[config.mk]
export PLATFORM = asap7
export DESIGN_NAME = if_fetch_stage
export DESIGN_NICKNAME = d
export VERILOG_FILES = /design/src/rtl/if_fetch_stage.sv
export SDC_FILE = /design/constraint.sdc
export NUM_CORES = 1
export LEC_CHECK = 0
export ABC_AREA = 1
export BUFFER_PORTS_ARGS = -buffer_cell BUFx2_ASAP7_75t_R
export CORE_MARGIN = 1.2
export CORE_UTILIZATION = 55
export CORNER = TC
export DETAILED_ROUTE_END_ITERATION = 10
export PLACE_DENSITY_LB_ADDON = 0.1
export SLEW_MARGIN = 40
export SYNTH_ARGS = -nofsm -noshare
export SYNTH_HDL_FRONTEND = slang
export SYNTH_SLANG_ARGS = --single-unit
export TNS_END_PERCENT = 30
[constraint.sdc]
# times in ps, capacitances in fF
create_clock -name clk -period 490 [get_ports clk]
set_input_delay 24.5 -clock clk [delete_from_list [all_inputs] [get_ports clk]]
set_output_delay 24.5 -clock clk [all_outputs]
set_load 5 [all_outputs]
[src/rtl/if_fetch_stage.sv]
// if_fetch_stage: PC register, imem req/ack fetch FSM and IF_ID output registers.
// Optional IF_FLUSH_NOP_EN: each redirect also writes a NOP bubble (Instrucction=0, PC_4=0).
module if_fetch_stage #(
    parameter logic [31:0] RESET_PC = 32'h0000_0000
) (
    input  logic        clk,
    input  logic        reset,
    input  logic        stall,
    input  logic        branch_taken,
    input  logic [31:0] branch_target,
    input  logic        jump,
    input  logic [31:0] jump_target,
    output logic        imem_req,
    output logic [31:0] imem_addr,
    input  logic        imem_ack,
    input  logic [31:0] imem_rdata,
    output logic [31:0] PC_4,
    output logic [31:0] Instrucction,
    output logic        fetch_valid
);
    typedef enum logic [1:0] {FETCH, HOLD, DISCARD} state_t;
    state_t      state;
    logic [31:0] pc, held, target, pc_next;
    logic        redirect;
    assign redirect  = jump | branch_taken;
    assign target    = (jump ? jump_target : branch_target) & ~32'h3;
    assign pc_next   = pc + 32'd4;
    assign imem_addr = pc;
    always_ff @(posedge clk) begin
        if (reset) begin
            pc           <= RESET_PC;
            state        <= FETCH;
            imem_req     <= 1'b0;
            PC_4         <= 32'h0;
            Instrucction <= 32'h0;
            fetch_valid  <= 1'b0;
            held         <= 32'h0;
        end else begin
            if (!stall) fetch_valid <= 1'b0;
            if (redirect) begin
                fetch_valid <= 1'b0;
                pc          <= target;
`ifdef IF_FLUSH_NOP_EN
                Instrucction <= 32'h0;
                PC_4         <= 32'h0;
`endif
            end
            case (state)
                FETCH: begin
                    if (imem_req && imem_ack) begin
                        if (!redirect && !stall) begin
                            Instrucction <= imem_rdata;
                            PC_4         <= pc_next;
                            fetch_valid  <= 1'b1;
                            pc           <= pc_next;
                        end else if (!redirect) begin
                            held     <= imem_rdata;
                            state    <= HOLD;
                            imem_req <= 1'b0;
                        end
                    end else if (imem_req && redirect) begin
                        // request still outstanding: its ack must be swallowed
                        state    <= DISCARD;
                        imem_req <= 1'b0;
                    end else begin
                        imem_req <= 1'b1;
                    end
                end
                HOLD: begin
                    if (redirect) begin
                        state    <= FETCH;
                        imem_req <= 1'b1;
                    end else if (!stall) begin
                        Instrucction <= held;
                        PC_4         <= pc_next;
                        fetch_valid  <= 1'b1;
                        pc           <= pc_next;
                        state        <= FETCH;
                        imem_req     <= 1'b1;
                    end
                end
                DISCARD: begin
                    if (imem_ack) begin
                        state    <= FETCH;
                        imem_req <= 1'b1;
                    end
                end
                default: begin
                    state    <= FETCH;
                    imem_req <= 1'b0;
                end
            endcase
        end
    end
endmodule

==> results of run 1 <==
## flip-flops by register name, summed over array words and instances, names as in the netlist
name          count
Instrucction     32
PC_4             32
held             32
imem_addr        32
state             2
fetch_valid       1
imem_req          1
## area by class of cell
class | instances | share of cell area
Multi-Input combinational cell | 518 | 0.3989
Sequential cell | 132 | 0.2849
Timing Repair Buffer | 376 | 0.2120
Inverter | 115 | 0.03820
Clock buffer | 20 | 0.03227
Tap cell | 98 | 0.02115
Clock inverter | 12 | 0.01263
## worst paths after layout
check	start	endpoint	slack (ps)	depth (start not counted)
setup / recovery	imem_req	Instrucction[20]	91	8
hold / removal	jump_target[10]	imem_addr[10]	3	5
setup reg to reg	imem_req	Instrucction[20]	91	8
hold reg to reg	state[1]	state[1]	64	1
## layer usage
| metal | global-route usage | vias up |
|---|---|---|
| M1 | - | 3365 |
| M2 | 0.2439 | 4305 |
| M3 | 0.2077 | 439 |
| M4 | 0.03901 | 125 |
| M5 | 0.03695 | 2 |
| M6 | 0 | 0 |
| M7 | 0 | - |
## worst max-delay path: stages, from the launching register on
cell and delay (ps):
DFFHQNx1 63, INVx3 17, NAND2x1 13, AO21x1 28, NOR2x2 50, INVx3 71
BUFx6f 58, AO21x1 35, AOI21x1 14
## what timing repair did
item / in CTS / in global routing
gates resized for setup: 0 / 0
hold buffers: 169 / 1
endpoints found under the hold margin: 107 / 1
endpoints found under the setup margin: 0 / 0
## synth_stat cells (all sizes together) (8+ instances only)
cell type  number
DFFHQN        132
NAND2         124
INV           115
AOI21         113
NOR2           61
BUF            56
AO21           50
OA21           50
OA211          32
AO22           30
AND3           12
OAI21          12
AND2           11
NOR3            8
## cells by family (layout without fill, tap and decap cells)
kind of cell              count (synthesis)  count (layout)  synth area share
AOI/OAI and AO/OA                       288             288            0.3122
xor gates and xnor gates                  1               1          0.001569
buffers and inverters                   171             523           0.09602
and+or+nand+nor                         229             229            0.2136
DFF                                     132             132            0.3767
## metrics by stage
stage	worst slack (ps)	std cells	power [W]	instance area (µm²)
after detailed placement	96.87	1069	0.0005059	116.6
after global placement	98.91	1065	0.0005034	115.4
after floorplan	232.6	821	0.0004725	102.2
after CTS	104.6	1270	0.0008795	135.0
final	90.96	1271	0.0008784	135.1
after global routing	85.07	1271	0.0008992	135.1
## cells in the final DEF, fill, tap and decap left out, types with 2 or more instances in the layout
cell type and count:
INVx6 2, AND3x1 12, AO21x1 50, NOR2x1 54, INVx3 3, NAND2x2 5, OA211x2 32, OR3x1 7
BUFx3 5, INVx1 108, NAND2x1 119, NOR3x1 8, BUFx6f 3, BUFx16f 3, BUFx24 2, AO22x1 30
NAND3x1 4, AOI21x1 113, OAI21x1 12, OA21x2 50, DFFHQNx1 132, BUFx10 16, NOR2x2 7, INVx5 6
CKINVDCx5p33 2, BUFx2 364, INVx2 5, AND2x2 11
## report_power, final
group	internal [W]	switching (W)	leakage, nW
combinational	0.0000777	0.0000881	85.3
sequential	0.000343	0.0000137	29.1
clock	0.000203	0.000154	8.24
==> summary.txt, run 1 <==
Run status
  • Status: complete, no violations

Routing
  • DR iter-0 viols: between 100 and 150
  • DRC viols: 0
  • DR pass1 iterations: 3
  • Via count: 8236
  • Number of routed nets with antenna violations: 0
  • Via-to-Cell Ratio: about 6.5
  • WL M3: 1046 µm
  • Total Wirelength: 2289 µm
  • Wire length on M2: 926 µm
  • DR WL M4: 209 µm
  • Routed len/inst: 1.801 µm

STA
  • Hold slack: 2.901 ps
  • Tmin final: 399.0 ps
  • Slew headroom: 0.4603
  • Worst-Margin Slew: 172.7 ps
  • Skew final: 6.372 ps
  • Fin crit share: 0.8144
  • Final Setup Violations: 0
  • RSZ-0062 raised after global routing: false
  • Final Hold Violating Endpoints: 0
  • Final Slew Violations: 0
  • Fmax: around 2500 MHz
  • Setup TNS: 0 ps

Power and ir drop
  • PwrDens: 6502 mW/mm²
  • Leakage power: between 100 and 150 nW
  • VDD IR max: about 2.9 mV

Die
  • Die X: around 16 µm
  • # rows: 49
  • Core ar.: about 180 µm²
  • Full die area: 257.0 µm²
  • IO Pins: 200
  • Die Ht: between 15 and 20 µm
  • Initial Utilization: 0.5699

CTS
  • CTS root buf: BUFx4
  • CTS tree: built
  • Clk slew on worst S/H paths: 17 ps
  • Clock Tree Buf Depth: 2
  • Post-CTS Setup Repair Bufs: 0
  • CTS Sinks: roughly 130
  • Clock latency on the worst-skew pair: roughly 84 ps
  • H-tree level count: 4
  • TritonCTS buffer count: 17

Synthesis
  • Post-Synthesis Cell Area: 102.2 µm²
  • Post-synth top flop: DFFHQNx1
  • Mean Syn Cell Area: 0.1245 µm²
  • Asr flop ratio synth: 0
  • Synth warn: 1
  • Cell taking the most area after synthesis: DFFHQNx1
  • Seq cells post-synth: 132
  • Netlist cell types: 26
  • Sequential area share after synthesis: 0.3767
  • Syn Nets: 923
  • Syn Inst Count: 821
  • Top post-synthesis cells by area: DFFHQNx1 38%, AOI21x1 13%, NAND2x1 10%
  • Top-area cell type share of the netlist area: 0.3767

GRT
  • Maximum number of pins on one net before global-route repair: 66
  • Vias in the first global route: 7886
  • First-pass GRT wire length: 3691 µm
  • Total grt overflow: 0
  • All-layer global routing usage: 0.1081

Layout
  • Ant diodes: 0
  • Util after Layout: 0.7534
  • Share of cells above drive strength 1: 0.4450
  • Footprint of the multi-input gates: approximately 54 µm²
  • P&R area growth vs syn: 32.20%
  • Layout Nets: 1262
  • Area occupied by registers: 38.49 µm²
  • Fill cell count: 956

Place
  • HPWL after DPL: 1558 µm
  • PortBufs: 195
  • RePlAce Congestion: ~0.54

Setup path
  • CP startpoint kind: flop
  • CP Capture Type: flop
  • WP data required: around 560 ps
  • Worst EP arrival: 465 ps
  • CP Max Fanout: 40
  • Worst setup path category: flop to flop

Run
  • Max_cap viols: 0

Hold path
  • Worst hold path class: input port to flop
Power figures use the tool's default switching activity.
==> run 2: changes to the inputs <==
- CORE_UTILIZATION: 55 -> 49
- clock period: 490 -> 325 ps (I/O delays scaled with it)
==> run 2 against run 1 <==
Against the previous run: sequential cell count unchanged; non-clock buffer count rose by 37; sequential power increased by 51%; combinational power increased by 54%; global-route usage decreased by 0.76 points; final cell count up 3.3%.
==> summary.txt, run 2 (synthesized netlist as in run 1, its figures left out) <==
Power and ir drop
  • Leakage power: 126.5 nW (+3.0%)
  • Overall power: 0.001345 W (+53%)
  • VDD IR max: 4.008 mV (+39%)
  • PwrDens: 9762 mW/mm² (+50%)

STA
  • Final Setup Violations: 0 (unchanged)
  • Skew final: 5.553 ps (-0.8191 ps)
  • Final Slew Violations: 0 (unchanged)
  • Final Hold Violating Endpoints: 0 (unchanged)
  • Slew headroom: 0.2669 (-0.1934)
  • Setup TNS: 0 ps (unchanged)
  • Fin crit share: 0.9100 (+0.09566)
  • Tmin final: 295.8 ps (-103.3 ps)
  • Worst-Margin Slew: 234.6 ps (+61.89 ps)
  • RSZ-0062 raised after global routing: false
  • Fmax: 3381 MHz (+35%)

Setup path
  • Worst setup path category: flop to flop
  • CP Capture Type: flop
  • CP startpoint kind: flop
  • WP data required: 395 ps (-161 ps)
  • CP Max Fanout: 54 (+35%)
  • Worst EP arrival: 365 ps (-100 ps)

Layout
  • Most common cell after layout, fill and taps aside: BUFx2
  • P&R area growth vs syn: 34.80%
  • Ant diodes: 0 (unchanged)
  • Share of cells above drive strength 1: 0.4615 (+0.01653)
  • Layout Nets: 1299 (+2.9%)
  • Most frequent cells in the layout: 397 x BUFx2, 132 x DFFHQNx1, 119 x NAND2x1

Routing
  • DR pass1 iterations: 4 (+1)
  • Via-to-Cell Ratio: 6.334 (-2.3%)
  • DRC viols: 0 (unchanged)
  • Total Wirelength: 2308 µm (+0.83%)
  • Routed len/inst: 1.758 µm (-2.4%)
  • DR iter-0 viols: 111 (-13%)
  • Number of routed nets with antenna violations: 0 (unchanged)
  • Via count: 8316 (+0.97%)

Place
  • HPWL after DPL: 1571 µm (+0.85%)
  • PortBufs: 195 (unchanged)
  • RePlAce Congestion: 0.5490 (+1.2%)

CTS
  • PostCTS Resize Cnt: 0 (unchanged)
  • CTS Sinks: 132 (unchanged)
  • H-tree level count: 4 (unchanged)
  • Clock latency on the worst-skew pair: 83 ps (about the same)
  • Post-CTS Setup Repair Bufs: 0 (unchanged)
  • CTS root buf: BUFx4
  • Clk slew on worst S/H paths: 15 ps (-3 ps)
  • CTS tree: built
  • Clock Tree Buf Depth: 2 (unchanged)
  • CTS Hold Bufs: 197 (+17%)
  • TritonCTS buffer count: 17 (unchanged)

GRT
  • First-pass GRT wire length: 3756 µm (+1.8%)
  • Top Usage Layer GRT: M2
  • GRT M4 Usage: 0.03631 (-0.002701)
  • Grt M2 use: 0.2305 (-0.01331)
  • Total grt overflow: 0 (unchanged)
  • M3 Track Usage GR: 0.1947 (-0.01299)
  • Maximum number of pins on one net before global-route repair: 82 (+24%)
  • All-layer global routing usage: 0.1005 (-0.007556)
  • Vias in the first global route: 8036 (+1.9%)

Die
  • Initial Utilization: 0.5067 (-0.06316)
  • Core ar.: 201.7 µm² (+12%)
  • Die Ht: 16.84 µm (+5.1%)
  • # rows: 52 (+6.1%)
  • IO Pins: 200 (unchanged)
  • Full die area: 283.6 µm² (+10%)
  • Die X: 16.84 µm (+5.1%)

Hold path
  • Worst hold path class: input port to flop

Run status
  • Status: complete, no violations

Run
  • Max_cap viols: 0 (unchanged)
[run 2: routing by layer]
| layer | wire [µm] | part of all wire |
|---|---|---|
| M6 | 0 | 0 |
| M4 | 198 | 0.086 |
| M7 | 0 | 0 |
| M5 | 97 | 0.042 |
| M3 | 1075 | 0.47 |
| M2 | 937 | 0.41 |
[run 2: final cells by class]
| class | count | area [µm²] |
|---|---|---|
| clock buffers | 21 | 4.884 |
| clock inverters | 10 | 1.371 |
| fillers | 1144 | 63.92 |
| inverters | 115 | 5.161 |
| multi-input cells | 518 | 53.89 |
| flip-flops and latches | 132 | 38.49 |
| well taps | 104 | 3.033 |
| repair buffers | 413 | 30.92 |
[run 2: per-stage QoR]
step	worst slack (ps)	hold slack (ps)	area, µm²	cells	utilization
floorplan	67.58	30.76	102.2	821	-
global placement	47.45	54.36	116.7	1079	0.5787
CTS	41.64	0.01814	137.3	1307	0.6809
global route	28.60	0.006745	137.8	1313	0.6831
finish	29.24	3.365	137.8	1313	0.6831
detailed placement	46.29	54.45	116.7	1079	0.5787
[run 2: path summary, 6_finish.rpt]
check | depth (start not counted) | slack, ps | to | from
worst max register to register | 6 | 29 | held[9] | state[1]
worst max-delay path | 6 | 29 | held[9] | state[1]
worst min register to register | 1 | 64 | state[1] | state[1]
worst min-delay path | 4 | 3 | held[16] | imem_rdata[16]
[run 2: worst max-delay path, cell delays in order (launching register included)]
cell	delay, ps
DFFHQNx1	67
INVx1	28
OR4x1	48
BUFx6f	33
NAND2x1	26
OA211x2	30
BUFx2	19
[run 2: power by group]
group	total, W	leakage (nW)	switching [W]	internal (W)
Sequential	0.000537	29.1	0.0000199	0.000517
Combinational	0.000256	88.7	0.000134	0.000121
Clock	0.000552	8.64	0.000215	0.000336
Total	0.00134	126	0.000370	0.000975
==> run 3: changes to the inputs <==
- CORE_UTILIZATION: 49 -> 51
- CTS_BUF_LIST: not set -> BUFx4_ASAP7_75t_R BUFx8_ASAP7_75t_R
==> run 3 against run 2 <==
Against the previous run: clock power is 24% lower; sequential cell count did not move; maximum frequency decreased by 3.9%; die area decreased by 3.4%; via count fell by 1.9%; non-clock buffer count down 24; worst hold slack improved by 1.2 ps; total power fell by 10%; first-iteration DRC count rose by 2.7%; clock-buffer cell count down 2; routed wire length down 2.0%; critical endpoint is now imem_addr[27].
==> summary.txt, run 3 (synthesized netlist as in run 1, its figures left out) <==
Run
  • Max_cap viols: 0 (unchanged)

GRT
  • All-layer global routing usage: 0.1005 (about the same)
  • First-pass GRT wire length: 3702 µm (-1.4%)
  • Total grt overflow: 0 (unchanged)
  • Maximum number of pins on one net before global-route repair: 82 (unchanged)
  • Top Usage Layer GRT: M2
  • GRT M4 Usage: 0.03741 (+0.001100)
  • Vias in the first global route: 7904 (-1.6%)
  • Grt M2 use: 0.2263 (-0.004250)
  • M3 Track Usage GR: 0.1945 (-0.0002466)

Routing
  • Via-to-Cell Ratio: 6.335 (about the same)
  • DRC viols: 0 (unchanged)
  • Via count: 8159 (-1.9%)
  • Total Wirelength: 2261 µm (-2.0%)
  • DR pass1 iterations: 3 (-1)
  • DR iter-0 viols: 114 (+2.7%)
  • Number of routed nets with antenna violations: 0 (unchanged)
  • Routed len/inst: 1.755 µm (-0.13%)

Power and ir drop
  • Clock share of power: 0.348 (-0.062)
  • VDD IR max: 3.537 mV (-12%)
  • PwrDens: 8987 mW/mm² (-7.9%)
  • Sw frac: 0.3013 (+0.02650)
  • Cell internal pwr: 0.0008417 W (-14%)
  • Leakage power: 119.9 nW (-5.2%)
  • Logic pwr share: 0.208 (+0.018)
  • Part of the power in registers: 0.444 (+0.045)
  • Switch Pwr: 0.0003631 W (-1.8%)

Hold path
  • Worst hold path class: input port to flop

STA
  • Final Slew Violations: 0 (unchanged)
  • RSZ-0062 raised after global routing: false
  • Final Setup Violations: 0 (unchanged)
  • Setup TNS: 0 ps (unchanged)
  • Slew headroom: 0.4451 (+0.1782)
  • Worst-Margin Slew: 177.6 ps (-57.02 ps)
  • Final Hold Violating Endpoints: 0 (unchanged)
  • Fmax: 3248 MHz (-3.9%)
  • Tmin final: 307.9 ps (+12.13 ps)
  • Skew final: 5.008 ps (-0.5454 ps)
  • Fin crit share: 0.9473 (+0.03733)

Layout
  • Most frequent cells in the layout: 374 x BUFx2, 132 x DFFHQNx1, 119 x NAND2x1
  • Final Cell Area: 134.1 µm² (-2.7%)
  • Most common cell after layout, fill and taps aside: BUFx2
  • Finished Layout Cells: 1288 (-1.9%)
  • Layout Nets: 1275 (-1.8%)
  • Share of cells above drive strength 1: 0.4511 (-0.01044)
  • Ant diodes: 0 (unchanged)
  • P&R area growth vs syn: 31.19%

Setup path
  • Reg-to-reg startpoint: imem_req
  • CP Capture Point: imem_addr[27]
  • R2r endpoint: imem_addr[27]
  • Worst-path cell chain: INVx3 > NAND2x1 > AO21x1 > NOR2x2 > INVx3 > BUFx10 > AOI21x1 > OAI21x1 > AOI21x1
  • R2r setup slk: 17 ps (-12 ps)
  • Max incr delay on CP: 63 ps (-4 ps)
  • Worst EP arrival: 366 ps (about the same)
  • Worst r2r path cells: 9 (+3)
  • CP startpoint kind: flop
  • CP Max Fanout: 36 (-33%)
  • WP data required: 383 ps (-12 ps)
  • Max stage delay cell, worst path: DFFHQNx1
  • CP Capture Type: flop
  • Critical path startpoint: imem_req
  • Worst setup path category: flop to flop

Place
  • Cell total after placement: 1076 (-0.28%)
  • HPWL after DPL: 1546 µm (-1.6%)
  • RePlAce Congestion: 0.5402 (-1.6%)
  • PortBufs: 195 (unchanged)
  • Dpl cell area: 116.3 µm² (-0.32%)

Die
  • Initial Utilization: 0.5266 (+0.01984)
  • Core ar.: 194.1 µm² (-3.8%)
  • Full die area: 274.1 µm² (-3.4%)
  • IO Pins: 200 (unchanged)
  • # rows: 51 (-1.9%)
  • Die X: 16.56 µm (-1.7%)
  • Die Ht: 16.56 µm (-1.7%)

CTS
  • CTS tree: built
  • PostCTS Resize Cnt: 0 (unchanged)
  • CTS root buf: BUFx4
  • TritonCTS buffer count: 17 (unchanged)
  • H-tree level count: 4 (unchanged)
  • Post-CTS Setup Repair Bufs: 0 (unchanged)
  • CTS Hold Bufs: 176 (-11%)
  • Clock latency on the worst-skew pair: 78 ps (-5 ps)
  • Clock Tree Buf Depth: 2 (unchanged)
  • CTS Sinks: 132 (unchanged)
  • Clk slew on worst S/H paths: 19 ps (+4 ps)

Run status
  • Status: complete, no violations
## run 3: changes by cell type in the layout (fill, tap and decap cells not counted), sizes merged
cell     delta
CKINVDC     -1
INV         +4
BUF        -26
## run 3: stage by stage
step                worst slack [ps]  hold slack, ps  total power [W]    util
CTS                            19.59          0.6769         0.001208  0.6893
global route                   1.373          0.3757         0.001237  0.6908
floorplan                      67.58           30.76        0.0007124       -
detailed placement             25.69           54.06        0.0007618  0.5994
global placement               27.90           53.47        0.0007614  0.5994
finish                         17.11           4.608         0.001205  0.6908
## run 3: worst max-delay path: cells and delay by family, from the launching register on
| kind | cells | cell delay (ps) |
|---|---|---|
| buf+inv | 3 | 89 |
| compound gates | 4 | 83 |
| flops | 1 | 63 |
| simple gates | 2 | 45 |
## run 3: worst min path at each step
| stage | from | to | slack, ps | depth (start not counted) |
|---|---|---|---|---|
| 5_1_grt | imem_rdata[27] | held[27] | 0.4 | 4 |
| 3_5_place_dp | branch_taken | imem_addr[0] | 54 | 3 |
| 4_1_cts | jump_target[12] | imem_addr[12] | 0.7 | 4 |
| 3_3_place_gp | branch_taken | imem_addr[0] | 53 | 3 |
| 2_1_floorplan | branch_taken | imem_addr[0] | 31 | 2 |
| 6_report | imem_rdata[24] | held[24] | 5 | 4 |
## run 3: layout make-up
class | instances | area, µm²
clock inverter | 13 | 1.443
fill | 1074 | 60.01
multi-input combinational | 518 | 53.89
clock buffer | 19 | 3.178
sequential | 132 | 38.49
inverter | 115 | 5.161
tap | 102 | 2.974
timing repair buffer | 389 | 28.93
## run 3: routing by layer
| layer | routed length, µm | vias to the layer above |
|---|---|---|
| M7 | 0 | - |
| M6 | 0 | 0 |
| M5 | 104 | 0 |
| M4 | 194 | 121 |
| M3 | 1030 | 395 |
| M2 | 932 | 4252 |
| M1 | - | 3391 |
## run 3: power by group through the flow
stage,Sequential (W),Clock (W),Combinational (W)
after global placement,0.000553,0,0.000209
final,0.000535,0.000419,0.000251
after detailed placement,0.000553,0,0.000209
after global routing,0.000536,0.000438,0.000263
after floorplan,0.000549,0,0.000163
after CTS,0.000536,0.000422,0.000250
